<file path="src/rtl/serial_pkg.sv">
// Shared types and helpers for the bit-serial adder controller.
// Latency: n/a (declarations only).
// Backpressure: n/a.
package serial_pkg;

    // Controller states; encodings are fixed so waveforms read the same across builds.
    typedef enum logic [1:0] {
        IDLE = 2'd0,
        RUN  = 2'd1,
        DONE = 2'd2
    } state_t;

    // Bit-counter width: enough to count 0..w-1, never narrower than one bit.
    function automatic int cnt_width(input int w);
        int cw;
        cw = $clog2(w);
        return (cw < 1) ? 1 : cw;
    endfunction

endpackage

</file>
<file path="src/rtl/serial_fa_cell.sv">
// One-bit full adder assembled from two half-adder stages and a carry OR.
// Latency: purely combinational.
// Backpressure: none; evaluated every cycle by the controller.
module serial_fa_cell (
    input  logic x,
    input  logic y,
    input  logic cin,
    output logic s,
    output logic co
);

    logic w_s1;
    logic w_c1;
    logic w_c2;

    // First half adder: operand bits.
    assign w_s1 = x ^ y;
    assign w_c1 = x & y;

    // Second half adder: partial sum plus incoming carry.
    assign s    = w_s1 ^ cin;
    assign w_c2 = w_s1 & cin;

    // Either half adder may generate the carry, never both.
    assign co   = w_c1 | w_c2;

endmodule

</file>
<file path="src/rtl/serial_adder_ctrl.sv">
// Sequences one full-adder cell over WIDTH-bit operands, LSB first, one bit per clock.
// Latency: start accepted at edge k -> done pulse in the cycle after edge k+WIDTH.
// Backpressure: start only honoured in IDLE/DONE; ignored (not queued) while busy.
module serial_adder_ctrl
    import serial_pkg::*;
#(
    parameter int WIDTH = 8   // legal range 1..32
) (
    input  logic             clk,
    input  logic             rst,
    input  logic             start,
    input  logic [WIDTH-1:0] a,
    input  logic [WIDTH-1:0] b,
    output logic             busy,
    output logic             done,
    output logic [WIDTH-1:0] sum,
    output logic             cout
);

    localparam int             CW       = cnt_width(WIDTH);
    localparam logic [CW-1:0]  LAST_BIT = CW'(WIDTH - 1);

    state_t           r_state;
    state_t           w_next;

    logic [WIDTH-1:0] r_sa;
    logic [WIDTH-1:0] r_sb;
    logic [WIDTH-1:0] r_acc;
    logic             r_carry;
    logic [CW-1:0]    r_cnt;
    logic [WIDTH-1:0] r_sum;
    logic             r_cout;

    logic             w_load;
    logic             w_step;
    logic             w_last;
    logic             w_s;
    logic             w_co;
    logic [WIDTH-1:0] w_acc_next;

    // The single add cell; the carry it consumes and produces is registered here.
    serial_fa_cell u_fa (
        .x   (r_sa[0]),
        .y   (r_sb[0]),
        .cin (r_carry),
        .s   (w_s),
        .co  (w_co)
    );

    // New sum bit enters at the MSB so after WIDTH steps bit 0 sits at the LSB.
    generate
        if (WIDTH == 1) begin : g_acc_w1
            assign w_acc_next = w_s;
        end else begin : g_acc_wn
            assign w_acc_next = {w_s, r_acc[WIDTH-1:1]};
        end
    endgenerate

    // State register.
    always_ff @(posedge clk or posedge rst) begin
        if (rst) begin
            r_state <= IDLE;
        end else begin
            r_state <= w_next;
        end
    end

    // Next-state decode plus status outputs; start only looked at outside RUN.
    always_comb begin
        w_next = r_state;
        w_load = 1'b0;
        w_step = 1'b0;
        w_last = 1'b0;
        busy   = 1'b0;
        done   = 1'b0;
        case (r_state)
            IDLE: begin
                if (start) begin
                    w_load = 1'b1;
                    w_next = RUN;
                end
            end
            RUN: begin
                busy   = 1'b1;
                w_step = 1'b1;
                if (r_cnt == LAST_BIT) begin
                    w_last = 1'b1;
                    w_next = DONE;
                end
            end
            DONE: begin
                done = 1'b1;
                // Back-to-back: a new request skips IDLE entirely.
                if (start) begin
                    w_load = 1'b1;
                    w_next = RUN;
                end else begin
                    w_next = IDLE;
                end
            end
            default: begin
                w_next = IDLE;
            end
        endcase
    end

    // Operand shifters, carry, accumulator and bit counter.
    always_ff @(posedge clk or posedge rst) begin
        if (rst) begin
            r_sa    <= '0;
            r_sb    <= '0;
            r_acc   <= '0;
            r_carry <= 1'b0;
            r_cnt   <= '0;
        end else if (w_load) begin
            r_sa    <= a;
            r_sb    <= b;
            r_acc   <= '0;
            r_carry <= 1'b0;
            r_cnt   <= '0;
        end else if (w_step) begin
            r_sa    <= r_sa >> 1;
            r_sb    <= r_sb >> 1;
            r_acc   <= w_acc_next;
            r_carry <= w_co;
            r_cnt   <= r_cnt + 1'b1;
        end
    end

    // Result registers only move on the final bit, so sum/cout hold between operations.
    always_ff @(posedge clk or posedge rst) begin
        if (rst) begin
            r_sum  <= '0;
            r_cout <= 1'b0;
        end else if (w_step && w_last) begin
            r_sum  <= w_acc_next;
            r_cout <= w_co;
        end
    end

    assign sum  = r_sum;
    assign cout = r_cout;

endmodule
</file>
<file path="config.mk">
export PLATFORM = ihp-sg13g2
export DESIGN_NAME = serial_adder_ctrl
export DESIGN_NICKNAME = d
export VERILOG_FILES = /design/src/rtl/serial_pkg.sv /design/src/rtl/serial_fa_cell.sv /design/src/rtl/serial_adder_ctrl.sv
export SDC_FILE = /design/constraint.sdc
export NUM_CORES = 1
export LEC_CHECK = 0
export BUFFER_PORTS_ARGS = -buffer_cell sg13g2_buf_2
export CAP_MARGIN = 5
export CORE_MARGIN = 20
export CORE_UTILIZATION = 55
export DETAILED_ROUTE_END_ITERATION = 8
export PLACE_DENSITY_LB_ADDON = 0.2
export SETUP_SLACK_MARGIN = 0.02
export SLEW_MARGIN = 20
export SYNTH_ARGS = -nofsm -noshare
export SYNTH_HDL_FRONTEND = slang
export SYNTH_HIERARCHICAL = 1
export SYNTH_SLANG_ARGS = --single-unit
</file>
<file path="constraint.sdc">
create_clock -name clk -period 1.1 [get_ports clk]
set_input_delay 0 -clock clk [delete_from_list [all_inputs] [get_ports clk]]
set_output_delay 0 -clock clk [all_outputs]
set_load 0.02 [all_outputs]
</file>
After elaboration in Yosys (flattened, before gate mapping)
Index checks and enable logic that the tools add are counted.

storage, ports and cells
  register bits after elaboration = 39
  input port bits = 19
  output and inout bits = 11

operators by class
  $add $sub $neg = 1
  equal/unequal tests = 5
  muxes and demuxes = 20
  bitwise operators = 5
  reductions and logical operators = 5

operator list
  cell                                                                   number
  8-bit two-way mux                                                      6
  1-bit two-way mux                                                      9
  3-bit two-way mux                                                      2
  2-bit one-hot mux with 3 select lines                                  1
  2-bit two-way mux                                                      2
  2-bit != test, second input constant                                   2
  3-bit by 1-bit adder with 3-bit output, second input constant          1
  3-bit equality test, second input constant                             1
  1-bit bitwise AND                                                      2
  2-bit by 1-bit equality test with 1-bit output, second input constant  1
  2-bit equality test, second input constant                             1
  2-bit logical NOT                                                      1
  2-bit AND reduction                                                    1
  2-bit nonzero test                                                     1
  2-bit OR reduction                                                     1
  1-bit bitwise XOR                                                      2
  1-bit logical AND                                                      1
  1-bit OR                                                               1

Depth between registers and ports, before layout
Gate-level depths: netlist (run 1).

  depth in word-level cells = 5
  mapped depth = 6

Hierarchy
Netlist (run 1), hierarchy kept.

by module, submodules not included
  module             times used  cells each  area each (µm²)  seq. area each (µm²)
  serial_adder_ctrl  1           144         2898.9           1861.6
  serial_fa_cell     1           5           52.6             0.0

Least setup slack after synthesis (run 1)
OpenSTA, ideal clock, no wires.

  path type = register to register
  start point = register r_state[1]
  end point = register r_cout (netlist: cout)
  arrival = 660 ps
  required time = 978 ps
  slack = 318 ps
  cell stages (with the launch flop) = 5
  path through = dfrbpq_1 > nand2b_2 > nor2_1 > buf_4 > mux2_1

on the way
  longest elaborated chain between the ends = 3
  elaborated cells on any way between the ends = 4

RTL lines
  element                                           line                      RTL
  from (decl)                                       serial_adder_ctrl.sv:23   state_t r_state;
  from (signal assigned)                            serial_adder_ctrl.sv:64   r_state <= w_next;
  2-bit by 1-bit equality test with 1-bit output *  serial_adder_ctrl.sv:76   case (r_state)
  1-bit two-way mux                                 serial_adder_ctrl.sv:76
  1-bit logical AND *                               serial_adder_ctrl.sv:135  end else if (w_step && w_last) begin
  to (signal assigned)                              serial_adder_ctrl.sv:137  r_cout <= w_co;
  to (decl)                                         serial_adder_ctrl.sv:32   logic r_cout;

Every way passes the cells marked *; elsewhere a longest branch is shown, timed or not.
A chain may end at the register's enable or synchronous reset.

Final worst setup path (run 1)
  start point = register r_state[0]
  end point = register r_sb[1]

on the way
  longest elaborated chain between the ends = 4
  elaborated cells on any way between the ends = 8

RTL lines
  element                                                          line                      RTL
  2-bit equality test / 2-bit logical NOT (equally long branches)  serial_adder_ctrl.sv:76
  2-bit OR reduction (no source line)                              --
  1-bit two-way mux                                                --
  8-bit two-way mux / 2-bit nonzero test (equally long branches)   --
  to (signal assigned)                                             serial_adder_ctrl.sv:123  r_sb <= r_sb >> 1;
  to (decl)                                                        serial_adder_ctrl.sv:27   logic [WIDTH-1:0] r_sb;

Parallel ways exist; a longest one is shown, timed or not.

==> results of run 1 <==
==> power breakdown <==
part           internal (W)  switching (W)
clock network      0.000305       0.000296
logic              0.000558       0.000657
registers           0.00268       0.000241
total               0.00354        0.00120
==> metal layers <==
layer,GRT usage [%],vias up
Metal4,0,0
Metal5,0,-
Metal3,8.758,19
Metal2,16.16,545
Metal1,-,652
==> cell usage in the layout (no fill, tap or decap) <==
cell type | synthesis | final
nand3_1 | 1 | 1
inv_4 | 1 | 1
mux2_1 | 11 | 11
nor2_1 | 5 | 5
or3_1 | 1 | 1
xnor2_1 | 3 | 3
inv_1 | 24 | 26
o21ai_1 | 24 | 24
buf_2 | 2 | 33
xor2_1 | 1 | 1
nor2b_1 | 2 | 2
buf_1 | 2 | 12
dfrbpq_1 | 38 | 38
nand2b_2 | 1 | 1
nand3b_1 | 1 | 1
or2_1 | 1 | 1
a21oi_1 | 2 | 2
nand2_1 | 11 | 11
buf_4 | 2 | 9
dlygate4sd3_1 | 0 | 16
buf_8 | 2 | 2
a21o_1 | 1 | 1
a22oi_1 | 13 | 13
==> worst reg2reg max path: stages (launching register included) <==
cell and delay (ps):
dfrbpq_1 210, nor2b_1 190, buf_2 190, buf_1 140, a22oi_1 90, o21ai_1 50
==> state kept, by name (all words and copies together), names as in the netlist <==
name     cells
r_carry      1
r_cnt        3
r_sb         8
sum          8
r_acc        7
cout         1
r_state      2
r_sa         8
==> logic make-up (layout without fill, tap and decap cells) <==
family | count (synthesis) | count (layout) | share of synthesized area, %
mux | 11 | 11 | 6.762
buf+inv | 33 | 99 | 8.483
compound gates | 40 | 40 | 13.20
flops | 38 | 38 | 63.07
simple gates | 23 | 23 | 6.516
xor+xnor | 4 | 4 | 1.967
==> path summary, 6_finish.rpt <==
path,slack [ps],startpoint,end,cells past startpoint
setup / recovery,100,r_state[0]$_DFFE_PP0P_,r_sb[1]$_DFFE_PP0P_,5
hold / removal,40,rst,r_sa[5]$_DFFE_PP0P_,2
setup reg to reg,100,r_state[0]$_DFFE_PP0P_,r_sb[1]$_DFFE_PP0P_,5
hold reg to reg,300,r_acc[4]$_DFFE_PP0P_,r_acc[3]$_DFFE_PP0P_,2
max in group asynchronous,690,rst,r_sa[1]$_DFFE_PP0P_,4
min in group clk,70,start,r_cnt[2]$_DFFE_PP0P_,3
==> area by class of cell <==
type	count	share of cell area, %
Sequential cell	38	50.59
Multi-Input combinational cell	78	22.83
Timing Repair Buffer	63	18.89
Inverter	25	3.846
Clock buffer	9	3.550
Clock inverter	2	0.2959
==> metrics by stage <==
step	power (W)	instance area, µm²	std cells
final	0.004736	3680	215
after global routing	0.004972	3680	215
after CTS	0.004751	3680	215
after detailed placement	0.004112	3277	188
after global placement	0.004035	3277	188
after floorplan	0.003771	2952	149
==> repair_timing <==
action                    CTS  global route
resized for setup           0             0
hold buffers               16             0
hold endpoints to repair   16             0
==> flow_summary.json, run 1 <==
{
  "ys_seq_area_share_pct": 63.07,
  "synth_warnings": 4,
  "fin_crit_sh_pct": 91.31,
  "synth_top_cell_by_area": "dfrbpq_1",
  "core_area_mm2": 0.004964,
  "irDropWorstVdd_v": 0.007615,
  "syn_nets": 168,
  "initial_core_util_pct": 59.47,
  "antenna_found_initial": 0,
  "max-cap-violations": 0,
  "drive_gt1_share_pct": 21.40,
  "clock_path_buffers": 2,
  "first_global_vias": 1281,
  "wl_metal3_um": 2155,
  "globalplace.congestion": 0.5165,
  "period_minus_slack_ps": 1004,
  "grt_overflow": 0,
  "rsz0062_at_grt": "no",
  "slowest_stage": "dfrbpq_1",
  "clk_latency_ps": 220,
  "drtPass1Iterations": 4,
  "wl_metal2_um": 3019,
  "synth_top_area_share_pct": 63.07,
  "tritoncts": "built",
  "critPathLaunchType": "register",
  "synth_flop_cell": "dfrbpq_1",
  "h-tree-depth": 3,
  "finalSetupTns_ps": 0,
  "p_per_area_mw_per_mm2": 1287,
  "fin_skew_ps": 2.929,
  "finalHoldViolCount": 0,
  "clockRootBuffer": "buf_4",
  "syn-instance-count": 149,
  "synth_most_common_cell": "dfrbpq_1",
  "highest_layer": "Metal4",
  "clock.fmax_mhz": 995.6,
  "syn_to_final_growth_pct": 24.65,
  "multi_input_area_um2": 840.1,
  "fin_util_pct": 74.12,
  "num-nets-final": 234,
  "ant_nets": 0,
  "die_area_mm2": 0.01283,
  "setup_viol": 0,
  "seq_area_mm2": 0.001862,
  "clock_sinks": 38,
  "grt_max_degree": 9,
  "cp.arrival_ps": 1090,
  "critPathTopFamily": "buffers and inverters",
  "critPathBufInv": 2,
  "port_buffers": 29,
  "whs_ps": 37.59,
  "vias_per_cell": 5.656,
  "syn_area_mm2": 0.002952,
  "dieHeight_um": 113.3,
  "synthTopCellsByArea": "dfrbpq_1 (63%), o21ai_1 (7.4%), mux2_1 (6.8%), a22oi_1 (4.8%), inv_1 (4.4%)",
  "pre_cts_ws_ps": 140.5,
  "status": "finished clean",
  "ioPinCount": 30,
  "wl_per_cell_um": 24.31,
  "drv_fanout": 0,
  "p_leak_nw": 106.2,
  "num_tap_cells": 0,
  "track_usage_pct": 5.989,
  "fin_ws_ps": 95.57,
  "slew_viol_final": 0,
  "synthTopCellsByCount": "dfrbpq_1 (38), inv_1 (24), o21ai_1 (24), a22oi_1 (13)",
  "cp-end-kind": "register",
  "synth_area_per_cell_um2": 19.81,
  "rows": 18,
  "worstSetupPathType": "reg -> reg",
  "cp.required_ps": 1180,
  "max_stage_delay_ps": 210,
  "relSlewSlack_pct": 91.02,
  "path_cells": "nor2b_1 > buf_2 > buf_1 > a22oi_1 > o21ai_1",
  "hold_class": "in -> async",
  "tightestPinTransition_ps": 225.3,
  "cts_inserted_buffers": 9,
  "crit_path_max_fanout": 7,
  "nFillCells": 214,
  "synth_seq_cells": 38,
  "grt_pass1_wl_um": 8215,
  "drt_iter0_drc": 87,
  "postCtsSetupBuffers": 0,
  "route.metal4.wl_um": 52,
  "diodes": 0,
  "vias": 1216,
  "drc": 0,
  "ys_types": 22,
  "die_w_um": 113.3,
  "clk_pin_slew_ps": 40,
  "dp_hpwl_um": 3732,
  "routed_wl_um": 5227
}
Power figures use the tool's default switching activity.
==> inputs of run 2 (changes only) <==
--- a/config.mk
+++ b/config.mk
@@ -9,8 +9,10 @@
 export CAP_MARGIN = 5
 export CORE_MARGIN = 20
 export CORE_UTILIZATION = 55
+export CTS_CLUSTER_SIZE = 8
 export DETAILED_ROUTE_END_ITERATION = 8
 export PLACE_DENSITY_LB_ADDON = 0.2
+export RECOVER_POWER = 50
 export SETUP_SLACK_MARGIN = 0.02
 export SLEW_MARGIN = 20
 export SYNTH_ARGS = -nofsm -noshare
==> run 2 against run 1 <==
  * Register-to-register slack about the same
  * Combinational power about the same
  * Sequential power about the same
  * Die area unchanged
  * Sequential share of layout area up 0.35 points
  * Global-route usage unchanged
  * Setup slack better by 2.8 ps
  * Via count up 0.41%
  * Cell count unchanged
  * Fmax up 0.27%
  * Clock-buffer cell count unchanged
  * Routed wire length down 0.19%
  * Critical path type unchanged
  * Largest power group unchanged
  * Highest routed layer unchanged
==> flow_summary.json, run 2 (same netlist as run 1, synthesis figures left out) <==
{
  "num_tap_cells": 0,
  "clock_path_buffers": 2,
  "tightestPinTransition_ps": 225.5,
  "ant_nets": 0,
  "r2r_slack_ps": 100,
  "ioPinCount": 30,
  "max_stage_delay_ps": 210,
  "grt_max_degree": 9,
  "fin_ws_ps": 98.32,
  "dieHeight_um": 113.3,
  "metal3_usage_pct": 8.758,
  "routed_wl_um": 5217,
  "tritoncts": "built",
  "status": "finished clean",
  "fin_skew_ps": 2.434,
  "dpl_cell_area_mm2": 0.003277,
  "post_cts_resized": 0,
  "initial_core_util_pct": 59.47,
  "clock.fmax_mhz": 998.3,
  "critPathTopFamily": "buffers and inverters",
  "totalPowerFinal_w": 0.004716,
  "clk_pin_slew_ps": 40,
  "clk_latency_ps": 220,
  "final_cell_area_mm2": 0.003654,
  "timing.rr.end": "r_sb[1]$_DFFE_PP0P_",
  "relSlewSlack_pct": 91.01,
  "final_cell_mix": "dfrbpq_1 (38), buf_2 (28), inv_1 (26)",
  "port_buffers": 29,
  "drc": 0,
  "grt-busiest-layer": "Metal2",
  "first_global_vias": 1281,
  "worstReg2RegStart": "r_state[0]$_DFFE_PP0P_",
  "num-nets-final": 234,
  "slew_viol_final": 0,
  "crit_path_max_fanout": 7,
  "vias_per_cell": 5.679,
  "metal2_usage_pct": 16.16,
  "cp-end-kind": "register",
  "syn_to_final_growth_pct": 23.79,
  "h-tree-depth": 3,
  "setup_viol": 0,
  "path_cells": "nor2b_1 > buf_2 > buf_1 > a22oi_1 > o21ai_1",
  "cp.arrival_ps": 1090,
  "clock_sinks": 38,
  "worstSetupPathType": "reg -> reg",
  "globalplace.congestion": 0.5165,
  "die_w_um": 113.3,
  "drt_iter0_drc": 64,
  "critPathLaunchType": "register",
  "p_leak_nw": 106.0,
  "grt_overflow": 0,
  "diodes": 0,
  "vias": 1221,
  "pre_cts_ws_ps": 140.5,
  "critPathBufInv": 2,
  "dp_hpwl_um": 3732,
  "drv_fanout": 0,
  "finalSetupTns_ps": 0,
  "grt_pass1_wl_um": 8215,
  "cp_num_cells": 5,
  "track_usage_pct": 5.989,
  "cts-hold-fix-buffers": 16,
  "core_area_mm2": 0.004964,
  "layout_commonest_cell": "dfrbpq_1",
  "fin_crit_sh_pct": 91.06,
  "hold_class": "in -> async",
  "p_per_area_mw_per_mm2": 1291,
  "reg2regPathDepth": 5,
  "slowest_stage": "dfrbpq_1",
  "irDropWorstVdd_v": 0.007571,
  "rsz0062_at_grt": "no",
  "clockRootBuffer": "buf_4",
  "postCtsSetupBuffers": 0,
  "rows": 18,
  "cts_inserted_buffers": 9,
  "die_area_mm2": 0.01283,
  "drive_gt1_share_pct": 18.60,
  "wl_per_cell_um": 24.27,
  "cp.required_ps": 1180,
  "drtPass1Iterations": 4,
  "max-cap-violations": 0,
  "period_minus_slack_ps": 1002,
  "finalHoldViolCount": 0,
  "antenna_found_initial": 0,
  "use_metal4_pct": 0
}
[run 2: cell types whose count changed in the layout (fill, tap and decap cells not counted)]
cell,delta
buf_1,+6
buf_2,-5
buf_8,-1
[run 2: stage by stage]
step	utilization [%]	instances	hold WS (ps)
after floorplan	-	149	95.57
after global placement	66.01	188	160.6
after detailed placement	66.01	188	172.8
after CTS	74.12	215	36.04
after global routing	73.61	215	5.385
final	73.61	215	12.07
[run 2: worst register-to-register path: cells and delay by family (launching register included)]
kind | cells | stage delay [ps]
buffers and inverters | 2 | 330
AO/OA/AOI/OAI | 2 | 140
flip-flops | 1 | 210
AND/OR/NAND/NOR | 1 | 180
[run 2: final cells by class]
| type | instances | area, µm² |
|---|---|---|
| Sequential cell | 38 | 1862 |
| Timing Repair Buffer | 63 | 669.5 |
| Multi-Input combinational cell | 78 | 840.1 |
| Clock inverter | 2 | 10.89 |
| Clock buffer | 9 | 130.6 |
| Fill cell | 217 | 1310 |
| Inverter | 25 | 141.5 |
[run 2: worst max-delay path by stage]
stage | from | endpoint
floorplan | rst | cout$_DFFE_PP0P_
global placement | r_state[0]$_DFFE_PP0P_ | r_sb[0]$_DFFE_PP0P_
detailed placement | r_cnt[0]$_DFFE_PP0P_ | sum[4]$_DFFE_PP0P_
CTS | r_cnt[0]$_DFFE_PP0P_ | sum[4]$_DFFE_PP0P_
global route | r_state[0]$_DFFE_PP0P_ | r_sb[1]$_DFFE_PP0P_
finish | r_state[0]$_DFFE_PP0P_ | r_sb[1]$_DFFE_PP0P_
[run 2: metal layers]
| metal | vias to the layer above | wire [µm] | part of all wire (%) |
|---|---|---|---|
| Metal2 | 553 | 2992 | 57 |
| Metal5 | - | 0 | 0 |
| Metal1 | 651 | - | - |
| Metal4 | 0 | 49 | 0.94 |
| Metal3 | 17 | 2175 | 42 |
[run 2: power by group]
group / switching (W) / total [W] / internal, W
registers: 0.000242 / 0.00292 / 0.00268
logic: 0.000655 / 0.00120 / 0.000541
clock network: 0.000295 / 0.000600 / 0.000305
==> inputs of run 3 (changes only) <==
--- a/config.mk
+++ b/config.mk
@@ -7,7 +7,7 @@
 export LEC_CHECK = 0
 export BUFFER_PORTS_ARGS = -buffer_cell sg13g2_buf_2
 export CAP_MARGIN = 5
-export CORE_MARGIN = 20
+export CORE_MARGIN = 25
 export CORE_UTILIZATION = 55
 export CTS_CLUSTER_SIZE = 8
 export DETAILED_ROUTE_END_ITERATION = 8
==> run 3 against run 2 <==
  * Setup slack gained 18 ps
  * Clock power is essentially flat
  * Worst hold slack gained 180 ps
  * Sequential cell count is the same
  * Die area grew 18%
  * Critical endpoint is now busy
  * Sequential power is essentially flat
  * Total power shrank 0.25%
  * Clock-buffer cell count is the same
  * Via count grew 1.1%
==> flow_summary.json, run 3 (same netlist as run 1, synthesis figures left out) <==
{
  "status": "finished clean",
  "finalSetupTns_ps": 0,
  "drv_fanout": 0,
  "port_buffers": 29,
  "whs_ps": 195.6,
  "tightestPinTransition_ps": 242.4,
  "seq_area_mm2": 0.001862,
  "worstSetupPathType": "reg -> out",
  "globalplace.congestion": 0.4807,
  "clockRootBuffer": "buf_4",
  "slowest_stage": "dfrbpq_1",
  "relSlewSlack_pct": 90.33,
  "dp_hpwl_um": 3759,
  "tritoncts": "built",
  "drive_gt1_share_pct": 19.07,
  "setup_viol": 0,
  "core_area_mm2": 0.004932,
  "p_leak_nw": 108.4,
  "dpl_cell_area_mm2": 0.003242,
  "multi_input_area_um2": 845.5,
  "die_area_mm2": 0.01519,
  "irDropWorstVdd_v": 0.01016,
  "ioPinCount": 30,
  "fin_crit_sh_pct": 89.45,
  "final_cell_mix": "dfrbpq_1 (38), buf_2 (27), inv_1 (26)",
  "fin_skew_ps": 5.049,
  "ant_nets": 0,
  "first_global_vias": 1273,
  "drc": 0,
  "antenna_found_initial": 0,
  "path_cells": "nand2b_2 > inv_4 > buf_2 > buf_4 > buf_2",
  "critPathTopFamily": "buffers and inverters",
  "grt_pass1_wl_um": 8316,
  "clock_path_buffers": 2,
  "cp.required_ps": 1100,
  "fin_util_pct": 73.99,
  "max_stage_delay_ps": 220,
  "hold_class": "in -> async",
  "cp.arrival_ps": 980,
  "h-tree-depth": 3,
  "max-cap-violations": 0,
  "postCtsSetupBuffers": 0,
  "final_cell_area_mm2": 0.003649,
  "finalHoldViolCount": 0,
  "clk_pin_slew_ps": 40,
  "critPathBufInv": 4,
  "period_minus_slack_ps": 984.0,
  "nFillCells": 204,
  "track_usage_pct": 4.937,
  "grt_overflow": 0,
  "rsz0062_at_grt": "no",
  "cp-end-kind": "primary output",
  "p_per_area_mw_per_mm2": 1289,
  "drtPass1Iterations": 4,
  "initial_core_util_pct": 59.86,
  "vias_per_cell": 5.740,
  "syn_to_final_growth_pct": 23.60,
  "wl_per_cell_um": 24.40,
  "clk_latency_ps": 220,
  "grt_max_degree": 9,
  "drt_iter0_drc": 60,
  "dieHeight_um": 123.3,
  "cts_inserted_buffers": 9,
  "clock_sinks": 38,
  "die_w_um": 123.3,
  "instances_no_fill": 215,
  "vias": 1234,
  "crit_top_cell": "buf_2",
  "routed_wl_um": 5245,
  "crit_path_max_fanout": 8,
  "slew_viol_final": 0,
  "layout_commonest_cell": "dfrbpq_1",
  "rows": 18,
  "critPathLaunchType": "register",
  "num-nets-final": 234,
  "diodes": 0,
  "clock.fmax_mhz": 1016,
  "num_tap_cells": 0,
  "placedCellCount": 188
}
[run 3: worst paths after layout]
path	startpoint	endpoint	slack [ps]	depth (start not counted)
max	r_state[0]$_DFFE_PP0P_	busy	120	5
min	rst	r_sb[0]$_DFFE_PP0P_	200	3
max reg2reg	r_state[1]$_DFFE_PP0P_	r_sa[7]$_DFFE_PP0P_	130	5
min reg2reg	r_sa[3]$_DFFE_PP0P_	r_sa[3]$_DFFE_PP0P_	300	2
max in group asynchronous	rst	r_sa[2]$_DFFE_PP0P_	720	3
min in group clk	start	r_sb[0]$_DFFE_PP0P_	200	4
[run 3: layer usage]
metal	wire length, µm	GRT usage [%]	part of all wire, %	up-vias
Metal5	0	0	0	-
Metal4	149	0.2078	2.8	0
Metal3	2267	7.295	43	30
Metal2	2829	12.92	54	546
Metal1	-	-	-	658
[run 3: metrics by stage]
step	setup slack (ps)	total power (W)
floorplan	231.3	0.003771
global placement	153.0	0.004035
detailed placement	140.1	0.004082
CTS	45.95	0.004721
global route	24.45	0.004950
finish	116.0	0.004705
[run 3: final cells by class]
type	instances	share of cell area, %
Clock buffer	9	3.580
Inverter	25	3.879
Clock inverter	2	0.2984
Multi-Input combinational cell	78	23.17
Timing Repair Buffer	63	18.05
Sequential cell	38	51.02
[run 3: worst reg2reg max path: stages (launching register included)]
cell and delay, ps:
dfrbpq_1 190, nand2b_2 130, inv_4 60, or2_2 190
buf_1 140, o21ai_1 130
[run 3: repair_timing]
item | in CTS | in global routing
gates resized for setup | 0 | 4
hold endpoints to repair | 16 | 0
endpoints found under the setup margin | 0 | 11
hold buffers | 16 | 0
[run 3: report_power, final]
group          total [W]  switching (W)  internal (W)
Combinational    0.00120       0.000656      0.000544
Sequential       0.00290       0.000224       0.00268
Clock           0.000602       0.000298      0.000305
Total            0.00470        0.00118       0.00353
